[config.mk]
export PLATFORM = asap7
export DESIGN_NAME = reorder_buffer_flat
export DESIGN_NICKNAME = d
export VERILOG_FILES = /design/src/rtl/reorder_buffer_pkg.sv /design/src/rtl/reorder_buffer_if.sv /design/src/rtl/reorder_buffer_rob_lookup.sv /design/src/rtl/reorder_buffer.sv /design/src/flat_wrapper.sv
export SDC_FILE = /design/constraint.sdc
export NUM_CORES = 2
export LEC_CHECK = 0
export BUFFER_PORTS_ARGS = -buffer_cell BUFx2_ASAP7_75t_R
export CAP_MARGIN = 20
export CORE_UTILIZATION = 39
export CORNER = BC
export DETAILED_ROUTE_END_ITERATION = 6
export GPL_TIMING_DRIVEN = 0
export PLACE_DENSITY_LB_ADDON = 0.1
export SYNTH_ARGS = -nofsm -noshare
export SYNTH_HDL_FRONTEND = slang
export SYNTH_SLANG_ARGS = --single-unit
[constraint.sdc]
# times in ps, capacitances in fF
create_clock -name clk -period 4870 [get_ports clk]
set_input_delay 730.5 -clock clk [delete_from_list [all_inputs] [get_ports clk]]
set_output_delay 730.5 -clock clk [all_outputs]
set_load 1 [all_outputs]
[src/rtl/reorder_buffer_pkg.sv]
// reorder_buffer_pkg: shared structs and constants for the reorder buffer slice.
//   ROB_DEPTH / ROB_TAG_W : entry count and tag width (DEPTH == 2**TAG_W)
//   itype_e               : instruction class carried in each entry
//   ROB_entry_t           : per-entry payload presented at head/allocation
//   CDB_packet_t          : common data bus broadcast
package reorder_buffer_pkg;

   localparam int unsigned ROB_DEPTH = 16;
   localparam int unsigned ROB_TAG_W = 4;

   typedef enum logic [1:0] {
      ITYPE_BRANCH = 2'b00,
      ITYPE_ALU    = 2'b01,
      ITYPE_LOAD   = 2'b10,
      ITYPE_STORE  = 2'b11
   } itype_e;

   typedef struct packed {
      itype_e                 itype;
      logic [4:0]             dest_reg;
      logic [ROB_TAG_W-1:0]   ROB_number;
      logic                   ready;
      logic [31:0]            value;
      logic                   branch_result;
   } ROB_entry_t;

   typedef struct packed {
      logic [ROB_TAG_W-1:0]   tag;
      logic [31:0]            result;
      logic                   branch_result;
      logic                   from_commit;
      logic                   load_step1;
   } CDB_packet_t;

endpackage

[src/rtl/reorder_buffer_if.sv]
// reorder_buffer_if: dispatch/CDB/commit signal bundle of the reorder buffer.
//   master : dispatch + commit side (drives allocate, CDB, dequeue, lookup tags)
//   slave  : the reorder buffer itself
interface reorder_buffer_if;
   import reorder_buffer_pkg::*;

   logic                   flush;
   logic                   wr_en;
   ROB_entry_t             alloc_entry;
   logic [ROB_TAG_W-1:0]   alloc_ROB;
   logic                   full;
   logic                   cdb_valid;
   CDB_packet_t            cdb;
   logic                   rd_en;
   ROB_entry_t             head;
   logic                   rob_head_ready;
   logic                   empty;
   logic [ROB_TAG_W-1:0]   q_tag0;
   logic [ROB_TAG_W-1:0]   q_tag1;
   logic                   q_ready0;
   logic                   q_ready1;
   logic [31:0]            q_value0;
   logic [31:0]            q_value1;

   modport master (
      output flush, wr_en, alloc_entry, cdb_valid, cdb, rd_en, q_tag0, q_tag1,
      input  alloc_ROB, full, head, rob_head_ready, empty,
             q_ready0, q_ready1, q_value0, q_value1
   );

   modport slave (
      input  flush, wr_en, alloc_entry, cdb_valid, cdb, rd_en, q_tag0, q_tag1,
      output alloc_ROB, full, head, rob_head_ready, empty,
             q_ready0, q_ready1, q_value0, q_value1
   );

endinterface

[src/rtl/reorder_buffer_rob_lookup.sv]
// rob_lookup: combinational tag-indexed operand read.
//   valid/ready/value : per-entry state vectors from the buffer
//   tag               : entry to read
//   q_ready/q_value   : ready flag and value, both '0 when the entry is invalid
module rob_lookup
   import reorder_buffer_pkg::*;
#(
   parameter int unsigned DEPTH = ROB_DEPTH,
   parameter int unsigned TAG_W = ROB_TAG_W
) (
   input  logic [DEPTH-1:0]   valid,
   input  logic [DEPTH-1:0]   ready,
   input  logic [31:0]        value [DEPTH],
   input  logic [TAG_W-1:0]   tag,
   output logic               q_ready,
   output logic [31:0]        q_value
);

   always_comb begin
      q_ready = 1'b0;
      q_value = '0;
      if (valid[tag]) begin
         q_ready = ready[tag];
         q_value = value[tag];
      end
   end

endmodule

[src/rtl/reorder_buffer.sv]
// reorder_buffer: 16-entry circular reorder buffer between dispatch and commit.
//   clk   : rising-edge clock
//   reset : asynchronous active-high reset
//   rob   : reorder_buffer_if.slave (allocate, CDB capture, head/dequeue,
//           two operand lookup ports, flush)
// Optional feature: define ROB_HEAD_BYPASS_EN to forward a CDB result aimed at
// the head entry to head/rob_head_ready in the same cycle.
module reorder_buffer
   import reorder_buffer_pkg::*;
#(
   parameter int unsigned DEPTH = ROB_DEPTH,
   parameter int unsigned TAG_W = ROB_TAG_W
) (
   input  logic               clk,
   input  logic               reset,
   reorder_buffer_if.slave    rob
);

   localparam logic [TAG_W:0] FULL_COUNT = (TAG_W+1)'(DEPTH);

   ROB_entry_t          entries [DEPTH];
   logic [DEPTH-1:0]    valid;
   logic [TAG_W-1:0]    head_ptr;
   logic [TAG_W-1:0]    tail_ptr;
   logic [TAG_W:0]      count;

   logic                do_alloc;
   logic                do_deq;
   logic                cdb_hit;
   ROB_entry_t          alloc_ent;
   ROB_entry_t          head_ent;
   logic [DEPTH-1:0]    ent_ready;
   logic [31:0]         ent_value [DEPTH];
   logic                q_ready0;
   logic                q_ready1;
   logic [31:0]         q_value0;
   logic [31:0]         q_value1;

   assign rob.full      = (count == FULL_COUNT);
   assign rob.empty     = (count == '0);
   assign rob.alloc_ROB = tail_ptr;

   assign do_alloc = rob.wr_en & ~rob.full;
   assign do_deq   = rob.rd_en & ~rob.empty;
   assign cdb_hit  = rob.cdb_valid & ~rob.cdb.from_commit & ~rob.cdb.load_step1
                     & valid[rob.cdb.tag];

   // Branches keep the allocated immediate as their value; everything else
   // starts at zero and is filled by the CDB.
   always_comb begin
      alloc_ent               = rob.alloc_entry;
      alloc_ent.ROB_number    = tail_ptr;
      alloc_ent.ready         = 1'b0;
      alloc_ent.branch_result = 1'b0;
      if (rob.alloc_entry.itype != ITYPE_BRANCH) begin
         alloc_ent.value = '0;
      end
   end

   // The dequeue clear is written after the CDB update so it wins when both
   // hit the head entry in the same cycle.
   always_ff @(posedge clk or posedge reset) begin
      if (reset) begin
         valid    <= '0;
         head_ptr <= '0;
         tail_ptr <= '0;
         count    <= '0;
         for (int unsigned i = 0; i < DEPTH; i++) begin
            entries[i] <= '0;
         end
      end else if (rob.flush) begin
         valid    <= '0;
         head_ptr <= '0;
         tail_ptr <= '0;
         count    <= '0;
         for (int unsigned i = 0; i < DEPTH; i++) begin
            entries[i].ready <= 1'b0;
         end
      end else begin
         if (cdb_hit) begin
            entries[rob.cdb.tag].ready <= 1'b1;
            if (entries[rob.cdb.tag].itype == ITYPE_BRANCH) begin
               entries[rob.cdb.tag].branch_result <= rob.cdb.branch_result;
            end else begin
               entries[rob.cdb.tag].value <= rob.cdb.result;
            end
         end
         if (do_alloc) begin
            entries[tail_ptr] <= alloc_ent;
            valid[tail_ptr]   <= 1'b1;
            tail_ptr          <= tail_ptr + TAG_W'(1);
         end
         if (do_deq) begin
            valid[head_ptr]         <= 1'b0;
            entries[head_ptr].ready <= 1'b0;
            head_ptr                <= head_ptr + TAG_W'(1);
         end
         case ({do_alloc, do_deq})
            2'b10:   count <= count + (TAG_W+1)'(1);
            2'b01:   count <= count - (TAG_W+1)'(1);
            default: count <= count;
         endcase
      end
   end

   always_comb begin
      head_ent = valid[head_ptr] ? entries[head_ptr] : '0;
`ifdef ROB_HEAD_BYPASS_EN
      if (cdb_hit && (rob.cdb.tag == head_ptr)) begin
         head_ent.ready = 1'b1;
         if (head_ent.itype == ITYPE_BRANCH) begin
            head_ent.branch_result = rob.cdb.branch_result;
         end else begin
            head_ent.value = rob.cdb.result;
         end
      end
`endif
      rob.head           = head_ent;
      rob.rob_head_ready = head_ent.ready;
   end

   always_comb begin
      ent_ready = '0;
      ent_value = '{default: '0};
      for (int unsigned i = 0; i < DEPTH; i++) begin
         ent_ready[i] = entries[i].ready;
         ent_value[i] = entries[i].value;
      end
   end

   rob_lookup #(.DEPTH(DEPTH), .TAG_W(TAG_W)) u_lookup0 (
      .valid   (valid),
      .ready   (ent_ready),
      .value   (ent_value),
      .tag     (rob.q_tag0),
      .q_ready (q_ready0),
      .q_value (q_value0)
   );

   rob_lookup #(.DEPTH(DEPTH), .TAG_W(TAG_W)) u_lookup1 (
      .valid   (valid),
      .ready   (ent_ready),
      .value   (ent_value),
      .tag     (rob.q_tag1),
      .q_ready (q_ready1),
      .q_value (q_value1)
   );

   assign rob.q_ready0 = q_ready0;
   assign rob.q_ready1 = q_ready1;
   assign rob.q_value0 = q_value0;
   assign rob.q_value1 = q_value1;

endmodule

[src/flat_wrapper.sv]
// flat-port wrapper written by rule: the top's interface ports become plain ports
module reorder_buffer_flat import reorder_buffer_pkg::*;
#(
   parameter int unsigned DEPTH = ROB_DEPTH,
   parameter int unsigned TAG_W = ROB_TAG_W
)
  (clk, reset, rob_flush, rob_wr_en, rob_alloc_entry, rob_cdb_valid, rob_cdb, rob_rd_en, rob_q_tag0, rob_q_tag1, rob_alloc_ROB, rob_full, rob_head, rob_rob_head_ready, rob_empty, rob_q_ready0, rob_q_ready1, rob_q_value0, rob_q_value1);
  reorder_buffer_if rob_i ();
  input  logic clk;
  input  logic reset;
  input wire logic [$bits(rob_i.flush)-1:0] rob_flush;
  input wire logic [$bits(rob_i.wr_en)-1:0] rob_wr_en;
  input wire logic [$bits(rob_i.alloc_entry)-1:0] rob_alloc_entry;
  input wire logic [$bits(rob_i.cdb_valid)-1:0] rob_cdb_valid;
  input wire logic [$bits(rob_i.cdb)-1:0] rob_cdb;
  input wire logic [$bits(rob_i.rd_en)-1:0] rob_rd_en;
  input wire logic [$bits(rob_i.q_tag0)-1:0] rob_q_tag0;
  input wire logic [$bits(rob_i.q_tag1)-1:0] rob_q_tag1;
  output wire logic [$bits(rob_i.alloc_ROB)-1:0] rob_alloc_ROB;
  output wire logic [$bits(rob_i.full)-1:0] rob_full;
  output wire logic [$bits(rob_i.head)-1:0] rob_head;
  output wire logic [$bits(rob_i.rob_head_ready)-1:0] rob_rob_head_ready;
  output wire logic [$bits(rob_i.empty)-1:0] rob_empty;
  output wire logic [$bits(rob_i.q_ready0)-1:0] rob_q_ready0;
  output wire logic [$bits(rob_i.q_ready1)-1:0] rob_q_ready1;
  output wire logic [$bits(rob_i.q_value0)-1:0] rob_q_value0;
  output wire logic [$bits(rob_i.q_value1)-1:0] rob_q_value1;
  assign rob_i.flush = rob_flush;
  assign rob_i.wr_en = rob_wr_en;
  assign rob_i.alloc_entry = rob_alloc_entry;
  assign rob_i.cdb_valid = rob_cdb_valid;
  assign rob_i.cdb = rob_cdb;
  assign rob_i.rd_en = rob_rd_en;
  assign rob_i.q_tag0 = rob_q_tag0;
  assign rob_i.q_tag1 = rob_q_tag1;
  assign rob_alloc_ROB = rob_i.alloc_ROB;
  assign rob_full = rob_i.full;
  assign rob_head = rob_i.head;
  assign rob_rob_head_ready = rob_i.rob_head_ready;
  assign rob_empty = rob_i.empty;
  assign rob_q_ready0 = rob_i.q_ready0;
  assign rob_q_ready1 = rob_i.q_ready1;
  assign rob_q_value0 = rob_i.q_value0;
  assign rob_q_value1 = rob_i.q_value1;
  reorder_buffer #(.DEPTH(DEPTH), .TAG_W(TAG_W)) u_core (.clk(clk), .reset(reset), .rob(rob_i));
endmodule
# Word-level counts from Yosys, hierarchy flattened
# Cells that the tools add are included.
totals:
  ff_bits: 749
  latch_bits: 0
  ram_bits: 0
  mem_bits_ro: 0
  out_inout_bits: 118
  word_cells: 231
  mem_count: 0
op_classes:
  addsub: 4
  n_mul: 0
  n_div: 0
  order_cmp: 15
  eq_ne: 3
  n_shift: 0
  n_mux: 81
  n_bitwise: 17
  reduce_logical: 11
ops:
  columns: ["op", "n"]
  rows:
  - ["$mux W720", 6]
  - ["$bwmux W720", 5]
  - ["$demux W45 S4", 5]
  - ["$bmux W45 S4", 2]
  - ["$mux W45", 6]
  - ["$bmux W32 S4", 2]
  - ["$mux W32", 7]
  - ["$mux W34", 2]
  - ["$mux W16", 4]
  - ["$mux W33", 1]
  - ["$mux W1", 27]
  - ["$ge A5 B5 Y1 const B", 5]
  - ["$lt A4 B5 Y1 const B", 5]
  - ["$not A4 Y5", 5]
  - ["$bmux W1 S4", 6]
  - ["$and A16 B16 Y16", 1]
  - ["$mux W4", 4]
  - ["$not A16 Y16", 1]
  - ["$or A16 B16 Y16", 1]
  - ["$lt A5 B1 Y1 const B", 3]
  - ["$pmux W5 S2", 1]
  - ["$add A4 B1 Y4 const B", 2]
  - ["$demux W1 S4", 2]
  - ["$ge A4 B1 Y1 const B", 2]
  - ["other kinds (13)", 26]

# Depth between registers and ports, before layout
depth:
  word_depth: 16
  depth_mapped: 12
  mapped_depth_nobuf: 11

# By module
# A second synthesis with hierarchy kept.
unflattened:
  hier_cells: 6631
  hier_area_um2: 813.564
modules_own_cells:
  columns: ["mod", "n_inst", "cells_each", "area_each_um2", "seq_area_each_um2"]
  rows:
  - ["reorder_buffer", 1, 4581, 633.618, 283.931]
  - ["rob_lookup", 2, 1025, 89.973, 0.000]

# Worst setup path after synthesis
# OpenSTA, ideal clock, no wires.
synth_path:
  kind: "input -> output"
  from: "input port rob_q_tag0[0]"
  to: "output port rob_q_value0[10]"
  t_arrival_ps: 903.0
  t_required_ps: 4139.5
  slack_ps: 3236.5
  cell_stages: 9
  n_path_buf: 3
  cell_sequence: "BUFx2 -> BUFx2 -> NAND2x1 -> OA211x2 -> OA21x2 -> AO21x1 -> AO21x1 -> BUFx2 -> OA21x2"
synth_between:
  elab_chain_cells: 5
  word_cells_on_any_way: 7
synth_lines:
  columns: ["item", "line_no", "source"]
  rows:
  - ["start, declared", "flat_wrapper.sv:17", "input wire logic [$bits(rob_i.q_tag0)-1:0] rob_q_tag0;"]
  - ["$not A4 Y5 (implied by the code)", "reorder_buffer_rob_lookup.sv:24", "q_value = value[tag];"]
  - ["$bmux W32 S4", "reorder_buffer_rob_lookup.sv:24", null]
  - ["$mux W32 (implied by the code) (2 in a row)", "reorder_buffer_rob_lookup.sv:24", null]
  - ["$mux W32 *", "reorder_buffer_rob_lookup.sv:22", "if (valid[tag]) begin"]
  - ["end, declared", "flat_wrapper.sv:26", "output wire logic [$bits(rob_i.q_value0)-1:0] rob_q_value0;"]
# Every way passes the cells marked *; elsewhere a longest branch is shown, timed or not. The select of a mux whose other input is x is not followed.

# Worst setup path after layout
layout_path:
  from: "input port rob_q_tag1[0]"
  to: "output port rob_q_value1[29]"
layout_between:
  elab_chain_cells: 5
  word_cells_on_any_way: 7
layout_lines:
  columns: ["item", "line_no", "source"]
  rows:
  - ["start, declared", "flat_wrapper.sv:18", "input wire logic [$bits(rob_i.q_tag1)-1:0] rob_q_tag1;"]
  - ["$not A4 Y5 (implied by the code)", "reorder_buffer_rob_lookup.sv:24", null]
  - ["$bmux W32 S4", "reorder_buffer_rob_lookup.sv:24", null]
  - ["$mux W32 (implied by the code) (2 in a row)", "reorder_buffer_rob_lookup.sv:24", null]
  - ["$mux W32 *", "reorder_buffer_rob_lookup.sv:22", null]
  - ["end, declared", "flat_wrapper.sv:27", "output wire logic [$bits(rob_i.q_value1)-1:0] rob_q_value1;"]
# Marked as above.

==> impl_metrics.py <==
metrics = {
    "finish": {
        "fin_util_pct": 43.64,
        "antenna_cells": 0,
        "area.sequential_um2": 283.9,
        "syn2layout_area_growth_pct": 11.40,
        "fillers": 10970,
        "nNetsFinal": 7413,
        "drive_gt1_share_pct": 36.10,
        "multi_input_area_um2": 433.4,
    },
    "routing": {
        "drt-total-wl_mm": 40.99,
        "wl_m3_mm": 18.42,
        "vias": 80670,
        "avgViaCountPerCell": 10.38,
        "avgRoutedWirePerCell_um": 5.275,
        "wl_m2_mm": 12.36,
        "first_pass_iters": 6,
        "drt_iter0_markers": 2760,
        "wl_m4_mm": 7.272,
        "drc": 0,
        "antenna_left": 0,
    },
    "critical_path": {
        "r2r.worst_path.cells": 9,
        "crit_start": "rob_q_tag1[0]",
        "critPathMaxFanout": 10,
        "max_stage_delay_ps": 42,
        "worst_path_most_repeated_cell": "BUFx2",
        "reg2reg_slack_ps": 4495,
        "worst-path-buf-inv": 5,
        "r2r-start": "u_core.count[2]",
        "crit_arrival_ps": 1008,
        "end_kind": "output port",
        "crit_chain": "BUFx2 -> BUFx2 -> BUFx2 -> BUFx2 -> OA211x2 -> OR3x1 -> AND3x1 -> OA21x2 -> BUFx2",
        "critPathTopFamily": "buffers and inverters",
        "crit_cells": 9,
        "reg2reg_to": "u_core.ent_value[301]",
        "critPathSlowestCell": "BUFx2",
        "critPathLaunchType": "primary input",
        "crit_type": "primary input to output port",
        "critPathCapture": "rob_q_value1[29]",
        "cp.required_ps": 4140,
    },
    "power_and_ir_drop": {
        "vdd_drop_max_uv": 369.3,
        "power.density_nw_per_um2": 855.1,
        "p_leak_nw": 539.9,
    },
    "worst_hold_path": {
        "hold_path_class": "flip-flop to flip-flop",
        "whs_path_depth": 1,
    },
    "die": {
        "placementRows": 167,
        "ioPinCount": 216,
        "core_area_um2": 2038,
        "fp.dieW_um": 47.25,
        "initial_core_util_pct": 39.18,
        "fp.dieArea_um2": 2232,
        "fp.dieH_um": 47.25,
    },
    "timing": {
        "fin_crit_sh_pct": 35.69,
        "slew_headroom_pct": 52.80,
        "finalSetupViolCount": 0,
        "post-route-min-period_ps": 1738,
        "clock_skew_ps": 12.18,
        "fin_setup_tns_ps": 0,
        "rsz0062_at_grt": "no",
        "drv_slew": 0,
        "worst_slew_pin_slew_ps": 151.0,
        "fmax_mhz": 575.3,
        "final_hold_viol_count": 0,
    },
    "global_route": {
        "grt_max_degree": 58,
        "grt_pass1_wl_mm": 51.90,
        "grt_use_total_pct": 20.96,
        "grt_pass1_vias": 62230,
        "overflow": 0,
    },
    "cts": {
        "path_clk_slew_ps": 14,
        "clock_sinks": 749,
        "numCtsBuffers": 46,
        "ctsHoldBuffers": 0,
        "cts_tree": "done",
        "post-cts-setup-buffers": 0,
        "clock_path_buffers": 3,
        "cts_resized": 0,
        "h-tree-depth": 2,
        "root_buffer": "BUFx16f",
        "clk_latency_ps": 85,
    },
    "synthesis": {
        "ys_seq_area_share_pct": 35.56,
        "syn_area_um2": 798.4,
        "synth_flop_cell": "DFFASRHQNx1",
        "syn_avg_cell_area_um2": 0.1267,
        "synth_top_cell_area_share_pct": 35.56,
        "synth_seq_cells": 749,
        "synth.distinct_cells": 42,
        "synthCells": 6301,
        "ys.warnings.count": 1,
        "synthTopCellsByArea": "DFFASRHQNx1, OA211x2, NAND2x1",
        "async_flop_share_pct": 100.0,
        "yosys.area.top_type": "DFFASRHQNx1",
    },
    "placement": {
        "gp_congestion": 0.7033,
        "portBuffers": 200,
        "place_hpwl_mm": 31.41,
    },
    "job": {
        "drv_cap": 0,
    },
    "run_status": {
        "status": "finished clean",
    },
}
## cell type report
| cell class | instances | area share [%] |
|---|---|---|
| multi-input combinational | 4182 | 48.74 |
| tie | 749 | 3.684 |
| sequential | 749 | 31.92 |
| buffer | 700 | 5.816 |
| timing repair buffer | 216 | 2.216 |
| clock buffer | 74 | 2.790 |
| tap | 418 | 1.370 |
| inverter | 669 | 3.293 |
| clock inverter | 12 | 0.1705 |
## layer usage
metal	track usage, %	part of all wire, %	vias up
M7	0.5280	0.30	-
M6	0.7496	0.52	35
M5	8.161	6.3	158
M4	10.51	18	1426
M3	40.11	45	10210
M2	44.04	30	44930
M1	-	-	23900
## registers in the layout, summed over array words and instances, names as in the netlist
name / cells
u_core.ent_ready: 16
u_core.head_ptr: 4
u_core.rob.alloc_ROB: 4
u_core.valid: 16
u_core.ent_value: 512
u_core.entries: 192
u_core.count: 5
## per-stage QoR
step	total power, W	worst slack, ps	hold slack (ps)	cell area [µm²]	cells
floorplan	0.0004307	2692	36.07	831.1	7049
global placement	0.0005071	2004	37.47	857.9	7667
detailed placement	0.0005025	3153	37.65	863.1	7683
CTS	0.0007479	3153	38.21	889.4	7769
global route	0.0007686	3143	38.94	889.4	7769
finish	0.0007606	3132	38.28	889.4	7769
## cell usage in the layout, fill, tap and decap left out, types with 17 or more instances in the layout
cell,n
AND2x2,258
AND3x1,242
AO21x1,306
AO221x1,143
AO222x2,177
AO32x1,205
AOI211x1,20
AOI21x1,24
BUFx16f,21
BUFx2,876
BUFx24,44
BUFx3,28
DFFASRHQNx1,749
INVx1,668
NAND2x1,1019
NOR2x1,39
OA211x2,920
OA21x2,236
OR2x2,25
OR3x1,479
OR4x1,17
TIEHIx1,749
## worst min-delay path by stage
stage / start / end
5_1_grt: u_core.entries[395] / u_core.entries[395]
4_1_cts: u_core.entries[395] / u_core.entries[395]
6_report: u_core.entries[306] / u_core.entries[306]
3_5_place_dp: u_core.entries[395] / u_core.entries[395]
3_3_place_gp: u_core.entries[306] / u_core.entries[306]
2_1_floorplan: u_core.entries[169] / u_core.entries[169]
## kinds of logic after synthesis
| group | Yosys count | synth area share (%) |
|---|---|---|
| AO/OA/AOI/OAI | 2062 | 30.76 |
| XOR/XNOR | 6 | 0.1205 |
| adder cells (fa/ha/maj) | 2 | 0.05113 |
| buffers and inverters | 1369 | 10.14 |
| flip-flops | 749 | 35.56 |
| other | 1 | 0.005478 |
| AND/OR/NAND/NOR | 2112 | 23.35 |
## Yosys cell counts, types with 8 or more instances
cell,instances
AO32x1,205
AO221x1,143
OA211x2,920
OR2x2,25
AO222x2,177
INVx1,669
BUFx3,28
NAND2x1,1019
OA21x2,236
DFFASRHQNx1,749
OR4x1,17
OAI21x1,8
AOI211x1,20
OA31x2,13
AND3x1,242
AND2x2,258
NOR2x1,39
AO21x1,306
OR3x1,479
AOI21x1,24
BUFx2,668
## power by group
part | leakage, nW | internal [W] | total, W | switching (W)
Clock | 26.1 | 0.000153 | 0.000250 | 0.0000975
Sequential | 78.1 | 0.000174 | 0.000193 | 0.0000187
Combinational | 436 | 0.000137 | 0.000317 | 0.000180
(Power assumes the default switching activity.)
